File: config.mk
export PLATFORM = asap7
export DESIGN_NAME = bus_dev_port
export DESIGN_NICKNAME = d
export VERILOG_FILES = /design/src/rtl/bus_pkg.sv /design/src/rtl/bus_sync_fifo.sv /design/src/rtl/bus_dev_port.sv
export SDC_FILE = /design/constraint.sdc
export NUM_CORES = 1
export LEC_CHECK = 0
export BUFFER_PORTS_ARGS = -buffer_cell BUFx4_ASAP7_75t_R
export CAP_MARGIN = 20
export CELL_PAD_IN_SITES_DETAIL_PLACEMENT = 1
export CELL_PAD_IN_SITES_GLOBAL_PLACEMENT = 1
export CORE_MARGIN = 1
export CORE_UTILIZATION = 53
export CORNER = BC
export DETAILED_ROUTE_END_ITERATION = 8
export PLACE_DENSITY = 0.92
export SKIP_CTS_REPAIR_TIMING = 1
export SLEW_MARGIN = 15
export SYNTH_ARGS = -nofsm -noshare
export SYNTH_HDL_FRONTEND = slang
export SYNTH_SLANG_ARGS = --single-unit
File: constraint.sdc
# times in ps, capacitances in fF
create_clock -name clk -period 360 [get_ports clk]
set_input_delay 18 -clock clk [delete_from_list [all_inputs] [get_ports clk]]
set_output_delay 18 -clock clk [all_outputs]
set_load 0.5 [all_outputs]
File: src/rtl/bus_pkg.sv
// Shared definitions for the bus generator/arbiter device ports.
package bus_pkg;

  localparam int unsigned ID_W         = 8;
  localparam logic [7:0]  BROADCAST_ID = 8'hFF;
  localparam int unsigned PKT_W_MAX    = 64;

  // Destination ID sits in the top ID_W bits of a packet of width sz.
  function automatic logic [ID_W-1:0] get_dest(input logic [PKT_W_MAX-1:0] pkt,
                                               input int unsigned           sz);
    return ID_W'(pkt >> (sz - ID_W));
  endfunction

endpackage

File: src/rtl/bus_sync_fifo.sv
// First-word-fall-through synchronous FIFO with overflow/underflow event pulses.
module bus_sync_fifo #(
  parameter int unsigned width = 16,
  parameter int unsigned depth = 8
) (
  input  logic                         clk,
  input  logic                         reset,
  input  logic                         wr,
  input  logic [width-1:0]             wdata,
  input  logic                         rd,
  output logic [width-1:0]             rdata,
  output logic [$clog2(depth+1)-1:0]   count,
  output logic                         full,
  output logic                         empty,
  output logic                         ovf_evt,
  output logic                         udf_evt
);

  localparam int unsigned PW = $clog2(depth);
  localparam int unsigned CW = $clog2(depth+1);

  logic [width-1:0] mem [depth];
  logic [PW-1:0]    wptr, rptr;
  logic [CW-1:0]    cnt;
  logic             do_wr, do_rd;

  assign empty = (cnt == CW'(0));
  assign full  = (cnt == CW'(depth));
  assign count = cnt;

  // A write into a full FIFO is only accepted when a real read frees a slot.
  assign do_rd   = rd && !empty;
  assign do_wr   = wr && (!full || do_rd);
  assign ovf_evt = wr && full && !do_rd;
  assign udf_evt = rd && empty;

  assign rdata = empty ? '0 : mem[rptr];

  always_ff @(posedge clk) begin
    if (do_wr) mem[wptr] <= wdata;
  end

  always_ff @(posedge clk or negedge reset) begin
    if (!reset) begin
      wptr <= '0;
      rptr <= '0;
      cnt  <= '0;
    end else begin
      if (do_wr) wptr <= wptr + PW'(1);
      if (do_rd) rptr <= rptr + PW'(1);
      if (do_wr && !do_rd)      cnt <= cnt + CW'(1);
      else if (do_rd && !do_wr) cnt <= cnt - CW'(1);
    end
  end

endmodule

File: src/rtl/bus_dev_port.sv
// Per-device adapter: TX FIFO toward the arbiter, RX FIFO from it, sticky status.
module bus_dev_port
  import bus_pkg::*;
#(
  parameter int unsigned pckg_sz   = 16,
  parameter int unsigned depth     = 8,
  parameter logic [7:0]  id        = 8'd0,
  parameter logic [7:0]  broadcast = BROADCAST_ID
) (
  input  logic                       clk,
  input  logic                       reset,
  input  logic                       tx_push,
  input  logic [pckg_sz-1:0]         tx_data,
  output logic                       tx_full,
  output logic [$clog2(depth+1)-1:0] tx_count,
  output logic                       pndng,
  output logic [pckg_sz-1:0]         D_pop,
  input  logic                       pop,
  input  logic                       push,
  input  logic [pckg_sz-1:0]         D_push,
  input  logic                       rx_pop,
  output logic [pckg_sz-1:0]         rx_data,
  output logic                       rx_empty,
  output logic [$clog2(depth+1)-1:0] rx_count,
  input  logic                       clr_flags,
  output logic                       tx_ovf,
  output logic                       rx_ovf,
  output logic                       underflow,
  output logic                       rx_misdir
);

  logic              tx_empty, rx_full;
  logic              tx_ovf_evt, tx_udf_evt, rx_ovf_evt, rx_udf_evt;
  logic              misdir_evt;
  logic [ID_W-1:0]   rx_dest;

  bus_sync_fifo #(.width(pckg_sz), .depth(depth)) u_tx_fifo (
    .clk     (clk),
    .reset   (reset),
    .wr      (tx_push),
    .wdata   (tx_data),
    .rd      (pop),
    .rdata   (D_pop),
    .count   (tx_count),
    .full    (tx_full),
    .empty   (tx_empty),
    .ovf_evt (tx_ovf_evt),
    .udf_evt (tx_udf_evt)
  );

  bus_sync_fifo #(.width(pckg_sz), .depth(depth)) u_rx_fifo (
    .clk     (clk),
    .reset   (reset),
    .wr      (push),
    .wdata   (D_push),
    .rd      (rx_pop),
    .rdata   (rx_data),
    .count   (rx_count),
    .full    (rx_full),
    .empty   (rx_empty),
    .ovf_evt (rx_ovf_evt),
    .udf_evt (rx_udf_evt)
  );

  assign pndng = !tx_empty;

  // Misdirected deliveries are still stored; they only raise the flag.
  assign rx_dest    = get_dest(PKT_W_MAX'(D_push), pckg_sz);
  assign misdir_evt = push && (rx_dest != id) && (rx_dest != broadcast);

  // Sticky flags: a new event in the clearing cycle keeps the flag set.
  always_ff @(posedge clk or negedge reset) begin
    if (!reset) begin
      tx_ovf    <= 1'b0;
      rx_ovf    <= 1'b0;
      underflow <= 1'b0;
      rx_misdir <= 1'b0;
    end else begin
      tx_ovf    <= tx_ovf_evt | (tx_ovf & ~clr_flags);
      rx_ovf    <= (rx_ovf_evt & !rx_full) | (rx_ovf_evt & rx_full) | (rx_ovf & ~clr_flags);
      underflow <= tx_udf_evt | rx_udf_evt | (underflow & ~clr_flags);
      rx_misdir <= misdir_evt | (rx_misdir & ~clr_flags);
    end
  end

endmodule

# --- Yosys cells after proc, flatten, opt, wreduce, memory -nomap -nowiden ---
# Memories as Yosys holds them, arrays and structs flattened.
# Cells that the tools add are included.
word_totals:
  ff_bits: 24
  mem_bits_rw: 256
  word_cells: 77
  out_inout_bits: 47
  mem_count: 2
memory_table:
  columns: ["memory", "depth", "word_bits", "read_ports", "rd_ports_with_merged_regs", "write_ports", "line", "text"]
  rows:
  - ["u_rx_fifo.mem", 8, 16, 1, 0, 1, "bus_sync_fifo.sv:22", "logic [width-1:0] mem [depth];"]
  - ["u_tx_fifo.mem", 8, 16, 1, 0, 1, "bus_sync_fifo.sv:22", null]
classes:
  mux: 10
  add_sub_neg: 8
  n_reduce_logical: 31
  eq_ne: 3
  bitwise: 13
ops:
  columns: ["operator", "count"]
  rows:
  - ["$mux 16", 2]
  - ["$logic_and 1x1->1", 16]
  - ["$mux 4", 4]
  - ["$add 3x1->3 const B", 4]
  - ["$add 4x1->4 const B", 2]
  - ["$eq 4x4->1 const B", 2]
  - ["$logic_not 1->1", 8]
  - ["$logic_not 4->1", 2]
  - ["$ne 8x8->1 const B", 1]
  - ["$reduce_bool 8->1", 1]
  - ["$sub 4x1->4 const B", 2]
  - ["$and 1x1->1", 6]
  - ["$or 1x1->1", 6]
  - ["$mux 1", 4]
  - ["$reduce_bool 2->1", 2]
  - ["$logic_or 1x1->1", 2]
  - ["$not 1->1", 1]

# --- Logic depth before layout (Yosys ltp) ---
# Gate-level depths: netlist of the first run.
depth:
  depth_word: 9
  ltp_mapped: 10
  mapped_depth_nobuf: 8

# --- Hierarchy ---
# From an unflattened synthesis of the first run, not the netlist that was laid out.
unflattened:
  hier_cells: 1581
  area_unflattened_um2: 199.352
modules_own_cells:
  columns: ["mod", "area_each_um2", "cells_each", "seq_area_each_um2", "instances"]
  rows:
  - ["bus_sync_fifo", 98.269, 780, 41.116, 2]
  - ["bus_dev_port", 2.814, 21, 1.516, 1]

# --- Worst setup path after synthesis of the first run ---
# Ideal clock, no wire load.
synth_timing:
  path_kind: "reg-to-reg"
  from: "register u_rx_fifo.cnt[1] (netlist: u_rx_fifo.count[1])"
  to: "register u_rx_fifo.cnt[2] (netlist: u_rx_fifo.count[2])"
  arrival_ps: 221.9
  path_buffers: 1
  path_slack_ps: 123.4
  stages_incl_launch_ff: 9
  period_less_slack_ps: 236.6
  cell_sequence: "DFFASRHQNx1 > NAND3x2 > BUFx6f > OA21x2 > AND2x2 > FAx1 > OA211x2 > AO32x1 > XNOR2x2"
synth_via:
  elab_chain_len: 8
synth_rtl:
  columns: ["element", "line", "text"]
  rows:
  - ["from (decl)", "bus_sync_fifo.sv:24", "logic [CW-1:0] cnt;"]
  - ["from (signal assigned)", "bus_sync_fifo.sv:51", "if (do_wr && !do_rd) cnt <= cnt + CW'(1);"]
  - ["from (signal assigned)", "bus_sync_fifo.sv:52", "else if (do_rd && !do_wr) cnt <= cnt - CW'(1);"]
  - ["branches (longest 8 deep; another with $sub 4x1->4)", null, null]
# Several ways; the timed one is not identified. The select of a mux whose other input is x is not followed.
# A chain may end at the register's enable or synchronous reset.

# --- Final worst setup path of the first run ---
layout_timing:
  from: "register u_tx_fifo.rptr[1]"
  to: "output port D_pop[4]"
layout_via:
  elab_chain_len: 2
layout_rtl:
  columns: ["element", "line", "text"]
  rows:
  - ["from (decl)", "bus_sync_fifo.sv:23", "logic [PW-1:0] wptr, rptr;"]
  - ["from (signal assigned)", "bus_sync_fifo.sv:50", "if (do_rd) rptr <= rptr + PW'(1);"]
  - ["$mem_v2 8x16", null, null]
  - ["$mux 16", "bus_sync_fifo.sv:37", "assign rdata = empty ? '0 : mem[rptr];"]
  - ["to (decl)", "bus_dev_port.sv:17", "output logic [pckg_sz-1:0] D_pop,"]
# No other way between the ends.

==> metrics.md, run 1 <==
| Metric | Value |
|---|---|
| Status | completed |
| Final hold violation count | 0 |
| Num CTS Buffers | 35 |
| Post-synth top flop | DFFHQNx1 |
| Critical path type | register to primary output |
| Gr ovfl total | 0 |
| Share of the synthesized area in the top cell type | 36.6% |
| Average wire per standard cell | 2.48 um |
| ANT nets after route | 0 |
| # setup viols final | 0 |
| Setup TNS | 0 ps |
| Worst-path fanout max | 54 |
| RSZ-0062 raised after global routing | false |
| Die W | 21.6 um |
| Synth Register Bits | 280 |
| Global Route Usage Sum | 11.9% |
| M4 WL | 554 um |
| DIE AREA | 467 um^2 |
| FF+latch area | 83.7 um^2 |
| Mapped Cells | 1667 |
| Share of layout cells above drive strength 1 | 35.5% |
| Hold WS | 4.46 ps |
| Worst Tran Pin Value | 132 ps |
| Number of global-route vias before repair | 14000 |
| Final Net Count | 1854 |
| Filler cells | 2783 |
| Pleak | 135 nW |
| CP Capture Type | primary output |
| Min Tclk post-route | 323 ps |
| Pins over their slew limit | 0 |
| Multi-input logic area | 96.3 um^2 |
| M2 Routed Length | 1.78 mm |
| First-pass GRT wire length | 7.16 mm |
| DR iter-0 viols | 254 |
| Die height | 21.6 um |
| HPWL after DPL | 2.91 mm |
| Largest net degree at the start of global routing | 55 |
| Place WS | 88.4 ps |
| Most frequent cells in the layout | INVx1, DFFHQNx1, AND3x1 |
| Starting Density | 53.7% |
| Worst path arrival time | 305 ps |
| Gpl congestion | 0.575 |
| Dominant cells by area after synthesis | DFFHQNx1, AND3x1, OA21x2, AO21x1, NAND2x1 |
| Root Buffer | BUFx4 |
| Vias post-DR | 15300 |
| H-tree levels | 2 |
| Req. time, crit path | 342 ps |
| Synth Cell Area | 204 um^2 |
| Initial DRT Pass Iterations | 4 |
| Yosys synthesis warning count | 1 |
| Post-Route WL | 4.91 mm |
| Ant diodes | 0 |
| Worst setup SP type | register |
| CTS tree | built |
| Ports | 86 |
| Syn Area/Cell | 0.122 um^2 |
| Slew HR | 58.6% |
| Share of async-settable or async-resettable flops after synthesis | 8.57% |
| Vias per inst | 7.71 |
| Max Used Layer | M5 |
| Clock transition at the registers of the reported paths | 12 ps |
| Worst VDD drop | 7.34 mV |
| Port bufs | 85 |
| # DRC | 0 |
| Highest Clock Rate | 3100 MHz |
| Clock skew | 4.91 ps |
| Cell taking the most area after synthesis | DFFHQNx1 |
| Final setup margin | 37.4 ps |
| Worst-skew pair later-pin latency | 72 ps |
| Seq/Total Area, Yosys | 41.1% |
| Worst Hold Class | input port to register |
| Post-synthesis cell type count | 38 |
| Max-Cap Viols | 0 |
| CTS Buffer Depth | 3 |
| Layout area overhead | 9.81% |
| WL M3 | 2.47 mm |
| # rows | 72 |
| Commonest non-fill, non-tap cell in the layout | INVx1 |
| Final worst-path cycle share | 89.6% |
| Total core area | 380 um^2 |
| Power Dens Cells | 31800 mW/mm^2 |
| CTS Sinks | 280 |
==> cells by family after synthesis <==
kind of cell	after synthesis	synth area share (%)
AOI/OAI and AO/OA	528	26.1
xor gates and xnor gates	12	0.951
adders and majority gates	2	0.200
buffers and inverters	398	11.7
DFF	280	41.1
other	1	0.0214
and+or+nand+nor	446	19.9
==> metal layers <==
metal	GRT usage, %	vias to the layer above
M1	-	5771
M2	27.9	8438
M3	24.9	944
M4	2.57	112
M5	2.17	0
M6	0	0
M7	0	-
==> final cells by class <==
cell class	instances	area share [%]
Clock inverter	2	0.0521
Clock buffer	58	3.70
Inverter	271	5.31
Timing Repair Buffer	213	8.23
Sequential cell	280	37.4
Multi-Input combinational cell	988	43.0
Tap cell	144	1.87
Tie cell	24	0.469
==> through the flow <==
stage / util [%] / std cells / area, um^2 / power [mW]
detailed placement: 54.6 / 1809 / 207 / 6.01
finish: 58.9 / 1980 / 224 / 7.12
floorplan: - / 1690 / 205 / 5.46
CTS: 56.8 / 1869 / 216 / 6.99
global placement: 54.6 / 1809 / 207 / 5.95
global route: 58.9 / 1980 / 224 / 7.33
==> final timing paths <==
kind / startpoint / endpoint / slack (ps) / cells past startpoint
setup reg to reg: u_tx_fifo.count[2]$_DFFE_PN0P_ / u_tx_fifo.count[2]$_DFFE_PN0P_ / 82 / 8
max in group asynchronous: reset / u_rx_fifo.wptr[1]$_DFFE_PN0P_ / 327 / 5
min in group asynchronous: reset / u_tx_fifo.wptr[1]$_DFFE_PN0P_ / 12 / 5
hold / removal: clr_flags / rx_ovf$_DFF_PN0_ / 4 / 6
setup / recovery: u_tx_fifo.rptr[1]$_DFFE_PN0P_ / D_pop[4] / 37 / 6
hold reg to reg: u_rx_fifo.mem[2][7]$_DFFE_PP_ / u_rx_fifo.mem[2][7]$_DFFE_PP_ / 45 / 2
==> cells in the mapped netlist, types with 16 or more instances <==
library cell	count
OR3x1	38
OA21x2	150
BUFx6f	29
AO21x2	105
DFFASRHQNx1	24
AND3x1	197
INVx1	268
BUFx2	75
AND2x2	16
NAND2x1	149
AOI21x1	16
OA211x2	72
AO21x1	168
DFFHQNx1	256
==> where the power goes <==
part	switching, mW	leakage, nW	internal, mW
combinational	1.63	85.4	1.92
clock	0.431	6.94	0.563
sequential	0.389	42.5	2.19
total	2.45	135	4.67
==> worst max-delay path: stages, from the launching register on <==
cell         delay [ps]
DFFASRHQNx1          85
BUFx6f               45
NAND2x1              10
OA211x2              29
AO21x1               17
OA21x2               17
BUFx4                18
==> state kept, by name, summed over array words and instances, names as in the netlist <==
register / cells
u_rx_fifo.count: 4
tx_ovf: 1
u_tx_fifo.wptr: 3
underflow: 1
u_rx_fifo.rptr: 3
rx_misdir: 1
u_tx_fifo.count: 4
u_tx_fifo.mem: 128
u_rx_fifo.mem: 128
u_rx_fifo.wptr: 3
rx_ovf: 1
u_tx_fifo.rptr: 3
Power figures use the tool's default switching activity.
==> run 2, diff against run 1 <==
--- a/config.mk
+++ b/config.mk
@@ -6,4 +6,5 @@
 export NUM_CORES = 1
 export LEC_CHECK = 0
+export ABC_AREA = 1
 export BUFFER_PORTS_ARGS = -buffer_cell BUFx4_ASAP7_75t_R
 export CAP_MARGIN = 20
@@ -14,7 +15,6 @@
 export CORNER = BC
 export DETAILED_ROUTE_END_ITERATION = 8
-export PLACE_DENSITY = 0.92
+export PLACE_DENSITY = 0.91
 export SKIP_CTS_REPAIR_TIMING = 1
-export SLEW_MARGIN = 15
 export SYNTH_ARGS = -nofsm -noshare
 export SYNTH_HDL_FRONTEND = slang
==> constraint.sdc (replaced) <==
# times in ps, capacitances in fF
create_clock -name clk -period 360 [get_ports clk]
set_input_delay 108 -clock clk [delete_from_list [all_inputs] [get_ports clk]]
set_output_delay 108 -clock clk [all_outputs]
set_load 0.5 [all_outputs]
==> run 2 against run 1 <==
  * The flow now finishes with violations (setup timing)
  * Clock skew is 0.82 ps higher
  * Final area is 6.6% lower
  * Core utilization is 0.97 points higher
  * First-iteration DRC count is 3.9% higher
  * Synthesized cell count is 15% lower
  * Critical path depth is 1 higher
  * Power is 3.0% lower
  * Area after synthesis is 8.5% lower
  * Die area is 7.7% lower
  * Worst setup slack worse by 44 ps
  * Clock power is 0.5% lower
  * Via count is 13% lower
  * Critical endpoint is now rx_data[9]
  * Largest cell class unchanged
  * Largest power group unchanged
  * Highest routed layer unchanged
==> metrics.md, run 2 <==
| Metric | Value |
|---|---|
| Status | finished, violations left |
| Failing checks | setup timing |
| Num CTS Buffers | 34 |
| # DRC | 0 |
| Share of layout cells above drive strength 1 | 31.6% |
| Net Switching | 2.33 mW |
| Hold WS | 40.7 ps |
| Worst-skew pair later-pin latency | 72 ps |
| HPWL after DPL | 2.64 mm |
| Slew HR | 63.2% |
| Mapped Cells | 1425 |
| Clock skew | 5.73 ps |
| DR iter-0 viols | 264 |
| Port bufs | 85 |
| Cell taking the most area after synthesis | DFFHQNx1 |
| Average wire per standard cell | 2.55 um |
| Internal power | 4.57 mW |
| Simple-Gate Fraction of Synth Area | 17.9% |
| Compound-gate portion of the synthesized area | 28.4% |
| Worst Tran Pin Value | 118 ps |
| Share of async-settable or async-resettable flops after synthesis | 8.57% |
| Placed instance area | 197 um^2 |
| CP Capture Type | primary output |
| Highest Clock Rate | 2730 MHz |
| Initial DRT Pass Iterations | 4 |
| Pleak | 122 nW |
| Total power | 6.90 mW |
| Req. time, crit path | 252 ps |
| Seq/Total Area, Yosys | 44.9% |
| Starting Density | 53.5% |
| Worst setup SP type | register |
| Die W | 20.8 um |
| Syn Area/Cell | 0.131 um^2 |
| Final Net Count | 1580 |
| Gr ovfl total | 0 |
| Share of the synthesized area in the top cell type | 40.0% |
| Max-Cap Viols | 0 |
| H-tree levels | 2 |
| Vias per inst | 7.76 |
| Layout area overhead | 12.0% |
| Ant diodes | 0 |
| Critical path type | register to primary output |
| Largest family of logic cells by synthesized area | compound AO/OA/AOI/OAI gates |
| Synth Register Bits | 280 |
| Die height | 20.8 um |
| Yosys synthesis warning count | 1 |
| CTS Buffer Depth | 3 |
| Post-synthesis adder-cell area fraction | 0.219% |
| Worst-path fanout max | 5 |
| DIE AREA | 431 um^2 |
| Place WS | 48.3 ps |
| # setup viols final | 13 |
| Dominant cells by area after synthesis | DFFHQNx1, OA21x2, NAND2x1, AO21x1, DFFASRHQNx1 |
| Sw frac | 33.7% |
| Final Instance Area | 209 um^2 |
| Top cells by count, synth | DFFHQNx1, NAND2x1, AO21x1, OA21x2, INVx1 |
| Post-synthesis cell type count | 32 |
| # rows | 69 |
| Root Buffer | BUFx4 |
| Most frequent cells in the layout | DFFHQNx1, AO21x1, NAND2x1 |
| Share of total power in the clock network | 14.3% |
| Commonest non-fill, non-tap cell in the layout | DFFHQNx1 |
| Clock transition at the registers of the reported paths | 13 ps |
| Worst VDD drop | 6.98 mV |
| Final hold violation count | 0 |
| Largest net degree at the start of global routing | 34 |
| CTS tree | built |
| RSZ-0062 raised after global routing | true |
| Sequential share of power | 36.5% |
| Pins over their slew limit | 0 |
| Count leader, synth | DFFHQNx1 |
| Final worst-path cycle share | 102% |
| Min Tclk post-route | 367 ps |
| Power Dens Cells | 33000 mW/mm^2 |
| Final setup margin | -6.76 ps |
| Global Route Usage Sum | 11.4% |
| Synth Cell Area | 187 um^2 |
| Post-Route WL | 4.34 mm |
| Worst path arrival time | 259 ps |
| Xor/xnor cell area share of the yosys netlist | 1.37% |
| Vias post-DR | 13200 |
| Setup TNS | -52.2 ps |
| Post-synth top flop | DFFHQNx1 |
| CTS Sinks | 280 |
| Worst Hold Class | register to register |
| First-pass GRT wire length | 6.41 mm |
| Ports | 86 |
| Gpl congestion | 0.553 |
| Total core area | 349 um^2 |
| Largest registers | u_rx_fifo.mem: 128 flops, u_tx_fifo.mem: 128 flops |
| Flop2flop setup slack | 86 ps |
| ANT nets after route | 0 |
| Combinational group share of total power | 49.2% |
| Number of global-route vias before repair | 12700 |
-- run 2: worst paths after layout --
path / depth (start not counted) / to / start
min reg2reg: 1 / rx_misdir$_DFF_PN0_ / rx_misdir$_DFF_PN0_
max in group asynchronous: 1 / u_tx_fifo.count[1]$_DFFE_PN0P_ / reset
min in group asynchronous: 1 / u_tx_fifo.wptr[2]$_DFFE_PN0P_ / reset
min: 1 / rx_misdir$_DFF_PN0_ / rx_misdir$_DFF_PN0_
max: 7 / rx_data[9] / u_rx_fifo.rptr[1]$_DFFE_PN0P_
max reg2reg: 8 / u_tx_fifo.mem[5][2]$_DFFE_PP_ / u_tx_fifo.count[3]$_DFFE_PN0P_
-- run 2: routing by layer --
metal	up-vias	track usage [%]	part of all wire (%)	routed length, um
M7	-	0	0	0
M2	7343	26.3	37	1610
M1	4940	-	-	-
M4	119	2.23	11	456
M5	0	2.36	2.7	117
M3	812	24.2	50	2150
M6	0	0	0	0
-- run 2: cell families (layout without fill, tap and decap cells) --
kind of cell    count (synthesis)  in the layout
xor+xnor                       16             16
buf+inv                       236            349
fa+ha+maj                       2              2
compound gates                518            518
other cells                     1             24
flops                         280            280
simple gates                  372            375
-- run 2: worst max-delay path, stage by stage, from the launching register on --
cell and delay [ps]:
DFFASRHQNx1 49, BUFx3 21, NOR2x2 13, INVx1 21, OA21x2 22, OA211x2 28, NOR2x1 11, BUFx4 19
-- run 2: metrics by stage --
| stage | utilization (%) | cells |
|---|---|---|
| after floorplan | - | 1448 |
| after global placement | 56.4 | 1618 |
| after detailed placement | 56.4 | 1618 |
| after CTS | 58.8 | 1679 |
| after global routing | 59.9 | 1702 |
| final | 59.9 | 1702 |
-- run 2: layout make-up --
cell class / instances / area [um^2]
clock buffer: 57 / 8.12
clock inverter: 4 / 0.262
fill: 2428 / 140
inverter: 149 / 6.74
multi-input combinational: 911 / 90.2
sequential: 280 / 83.7
tap: 138 / 4.02
tie: 24 / 1.05
timing repair buffer: 138 / 14.9
timing repair inverter: 1 / 0.0875
-- run 2: power groups by stage --
| stage | registers (mW) | clock network [mW] | logic [mW] |
|---|---|---|---|
| after floorplan | 2.51 | 0 | 2.58 |
| after global placement | 2.54 | 0 | 3.14 |
| after detailed placement | 2.55 | 0 | 3.18 |
| after CTS | 2.52 | 0.989 | 3.20 |
| after global routing | 2.54 | 1.03 | 3.53 |
| final | 2.52 | 0.989 | 3.40 |
==> run 3, diff against run 2 <==
- CELL_PAD_IN_SITES_DETAIL_PLACEMENT: 1 -> not set
- CELL_PAD_IN_SITES_GLOBAL_PLACEMENT: 1 -> not set
- CORE_UTILIZATION: 53 -> 58
- PLACE_DENSITY: 0.91 -> 0.82
- SKIP_CTS_REPAIR_TIMING: 1 -> not set
==> run 3 against run 2 <==
  * The flow still finishes with violations (setup timing)
  * Critical path depth grew 2
  * Power shrank 0.86%
  * First-iteration DRC count grew 34%
  * Non-clock buffer count shrank 2
  * Sequential share of layout area is the same
  * Worst setup slack gained 6.0 ps
  * Flip-flop and latch count is the same
  * Clock skew shrank 0.68 ps
  * Register-to-register slack gained 12 ps
  * Fmax grew 1.7%
  * Critical path type unchanged
  * Critical endpoint is now rx_data[10]
  * Largest power group unchanged
==> metrics.md, run 3 (same netlist as run 2, synthesis figures left out) <==
| Metric | Value |
|---|---|
| DR iter-0 viols | 353 |
| Ports | 86 |
| Largest registers | u_rx_fifo.mem: 128 flops, u_tx_fifo.mem: 128 flops |
| Cell repeated most along the worst path | BUFx6f |
| Worst path arrival time | 253 ps |
| Critical path's slowest cell | DFFASRHQNx1 |
| Status | finished, violations left |
| Clock skew | 5.05 ps |
| Placed cell count | 1608 |
| CP Capture Type | primary output |
| Die W | 19.9 um |
| # DRC | 0 |
| Crit path largest cell delay | 42 ps |
| # rows | 66 |
| Total core area | 319 um^2 |
| Vias post-DR | 12800 |
| Share of layout cells above drive strength 1 | 31.8% |
| Slew HR | 63.3% |
| ANT nets after route | 0 |
| Pleak | 122 nW |
| Final Instance Area | 209 um^2 |
| Average wire per standard cell | 2.18 um |
| Largest net degree at the start of global routing | 34 |
| DIE AREA | 398 um^2 |
| Layout area overhead | 12.0% |
| HPWL after DPL | 2.28 mm |
| Initial DRT Pass Iterations | 4 |
| Pins over their slew limit | 0 |
| Worst-path fanout max | 8 |
| M2 Routed Length | 1.38 mm |
| Most frequent cells in the layout | DFFHQNx1, AO21x1, NAND2x1 |
| Gr ovfl total | 0 |
| Worst VDD drop | 7.65 mV |
| Port bufs | 85 |
| First-pass GRT wire length | 5.78 mm |
| Commonest non-fill, non-tap cell in the layout | DFFHQNx1 |
| H-tree levels | 2 |
| Worst setup SP type | register |
| Starting Density | 58.6% |
| Worst Hold Class | register to register |
| CP delay by family, top | buffers and inverters |
| Min Tclk post-route | 361 ps |
| CTS Sinks | 280 |
| Power Dens Cells | 32700 mW/mm^2 |
| Filler cells | 1642 |
| Ant diodes | 0 |
| M4 WL | 465 um |
| Post-route insts no fill | 1689 |
| # setup viols final | 2 |
| RSZ-0062 raised after global routing | true |
| Clock transition at the registers of the reported paths | 13 ps |
| Number of global-route vias before repair | 11800 |
| Root Buffer | BUFx4 |
| WL M3 | 1.74 mm |
| Global Route Usage Sum | 11.1% |
| Failing checks | setup timing |
| Worst Tran Pin Value | 117 ps |
| Die height | 19.9 um |
| Vias per inst | 7.57 |
| Num CTS Buffers | 34 |
| Worst Path Buf+Inv | 4 |
| Worst min-delay path startpoint | rx_misdir$_DFF_PN0_ |
| Worst-skew pair later-pin latency | 70 ps |
| Final setup margin | -0.806 ps |
| Final hold violation count | 0 |
| Post-Route WL | 3.68 mm |
| Placed instance area | 196 um^2 |
| Post-route core utilization | 65.7% |
| CP startpoint | u_rx_fifo.rptr[0]$_DFFE_PN0P_ |
| Worst r2r src | u_tx_fifo.count[3]$_DFFE_PN0P_ |
| CTS Buffer Depth | 3 |
| Final Net Count | 1577 |
| CTS tree | built |
| Gpl congestion | 0.570 |
| Critical path type | register to primary output |
| Max-Cap Viols | 0 |
| Final worst-path cycle share | 100% |
| Highest Clock Rate | 2770 MHz |
| Req. time, crit path | 252 ps |
| Cell Chain, Critical Path | BUFx6f -> INVx4 -> NOR2x2 -> BUFx6f -> NAND2x2 -> AND3x1 -> NAND2x1 -> OA211x2 -> BUFx4f |
==> run 3: final timing paths <==
check	to	slack (ps)	cells past startpoint
worst min-delay path	rx_misdir$_DFF_PN0_	40	1
max in group asynchronous	u_tx_fifo.wptr[2]$_DFFE_PN0P_	299	1
worst max register to register	u_tx_fifo.mem[5][1]$_DFFE_PP_	98	8
min in group asynchronous	u_tx_fifo.count[0]$_DFFE_PN0P_	47	1
worst min register to register	rx_misdir$_DFF_PN0_	40	1
worst max-delay path	rx_data[10]	-0.8	9
==> run 3: power breakdown <==
group / leakage (nW) / internal, mW / total, mW / switching (mW)
clock: 6.56 / 0.531 / 0.950 / 0.419
combinational: 75.3 / 1.88 / 3.38 / 1.50
sequential: 40.3 / 2.17 / 2.51 / 0.341
==> run 3: layout make-up <==
type,instances,area (um^2),area share [%]
clock buffers,56,7.93,3.79
clock inverters,1,0.0729,0.0349
inverters,149,6.78,3.24
multi-input cells,910,90.4,43.2
flip-flops and latches,280,83.7,40.0
well taps,132,3.85,1.84
tie cells,24,1.05,0.502
repair buffers,136,15.3,7.29
repair inverters,1,0.0729,0.0349
==> run 3: worst register-to-register path: stages (launching register included) <==
cell and delay [ps]:
DFFASRHQNx1 67, NOR2x2 17, NAND2x1 11, OAI21x1 19
NOR2x2 38, NAND2x2 33, BUFx6f 29, NAND2x1 23
OA21x2 17
==> run 3: timing repair <==
action                                  in CTS  in global routing
hold buffers                                 0                  0
endpoints found under the setup margin      32                 29
resized for setup                           53                 43
cloned                                       7                  3
endpoints found under the hold margin        0                  0
setup buffers                               12                  3
pin swaps                                    5                 44
==> run 3: through the flow <==
step | worst slack (ps) | setup TNS, ps | total power [mW] | hold slack (ps)
final | -0.806 | -0.834 | 6.84 | 39.8
after global routing | -9.19 | -144 | 7.05 | 40.5
after global placement | 34.7 | 0 | 5.65 | 38.7
after detailed placement | 29.6 | 0 | 5.68 | 38.9
after floorplan | 69.9 | 0 | 5.09 | 37.4
after CTS | -0.872 | -1.47 | 6.76 | 39.4
==> run 3: per-layer routing <==
metal / global-route usage (%) / share of wire, %
M2: 27.5 / 37
M3: 21.9 / 47
M4: 2.55 / 13
M5: 2.39 / 2.7
M6: 0 / 0
M7: 0 / 0
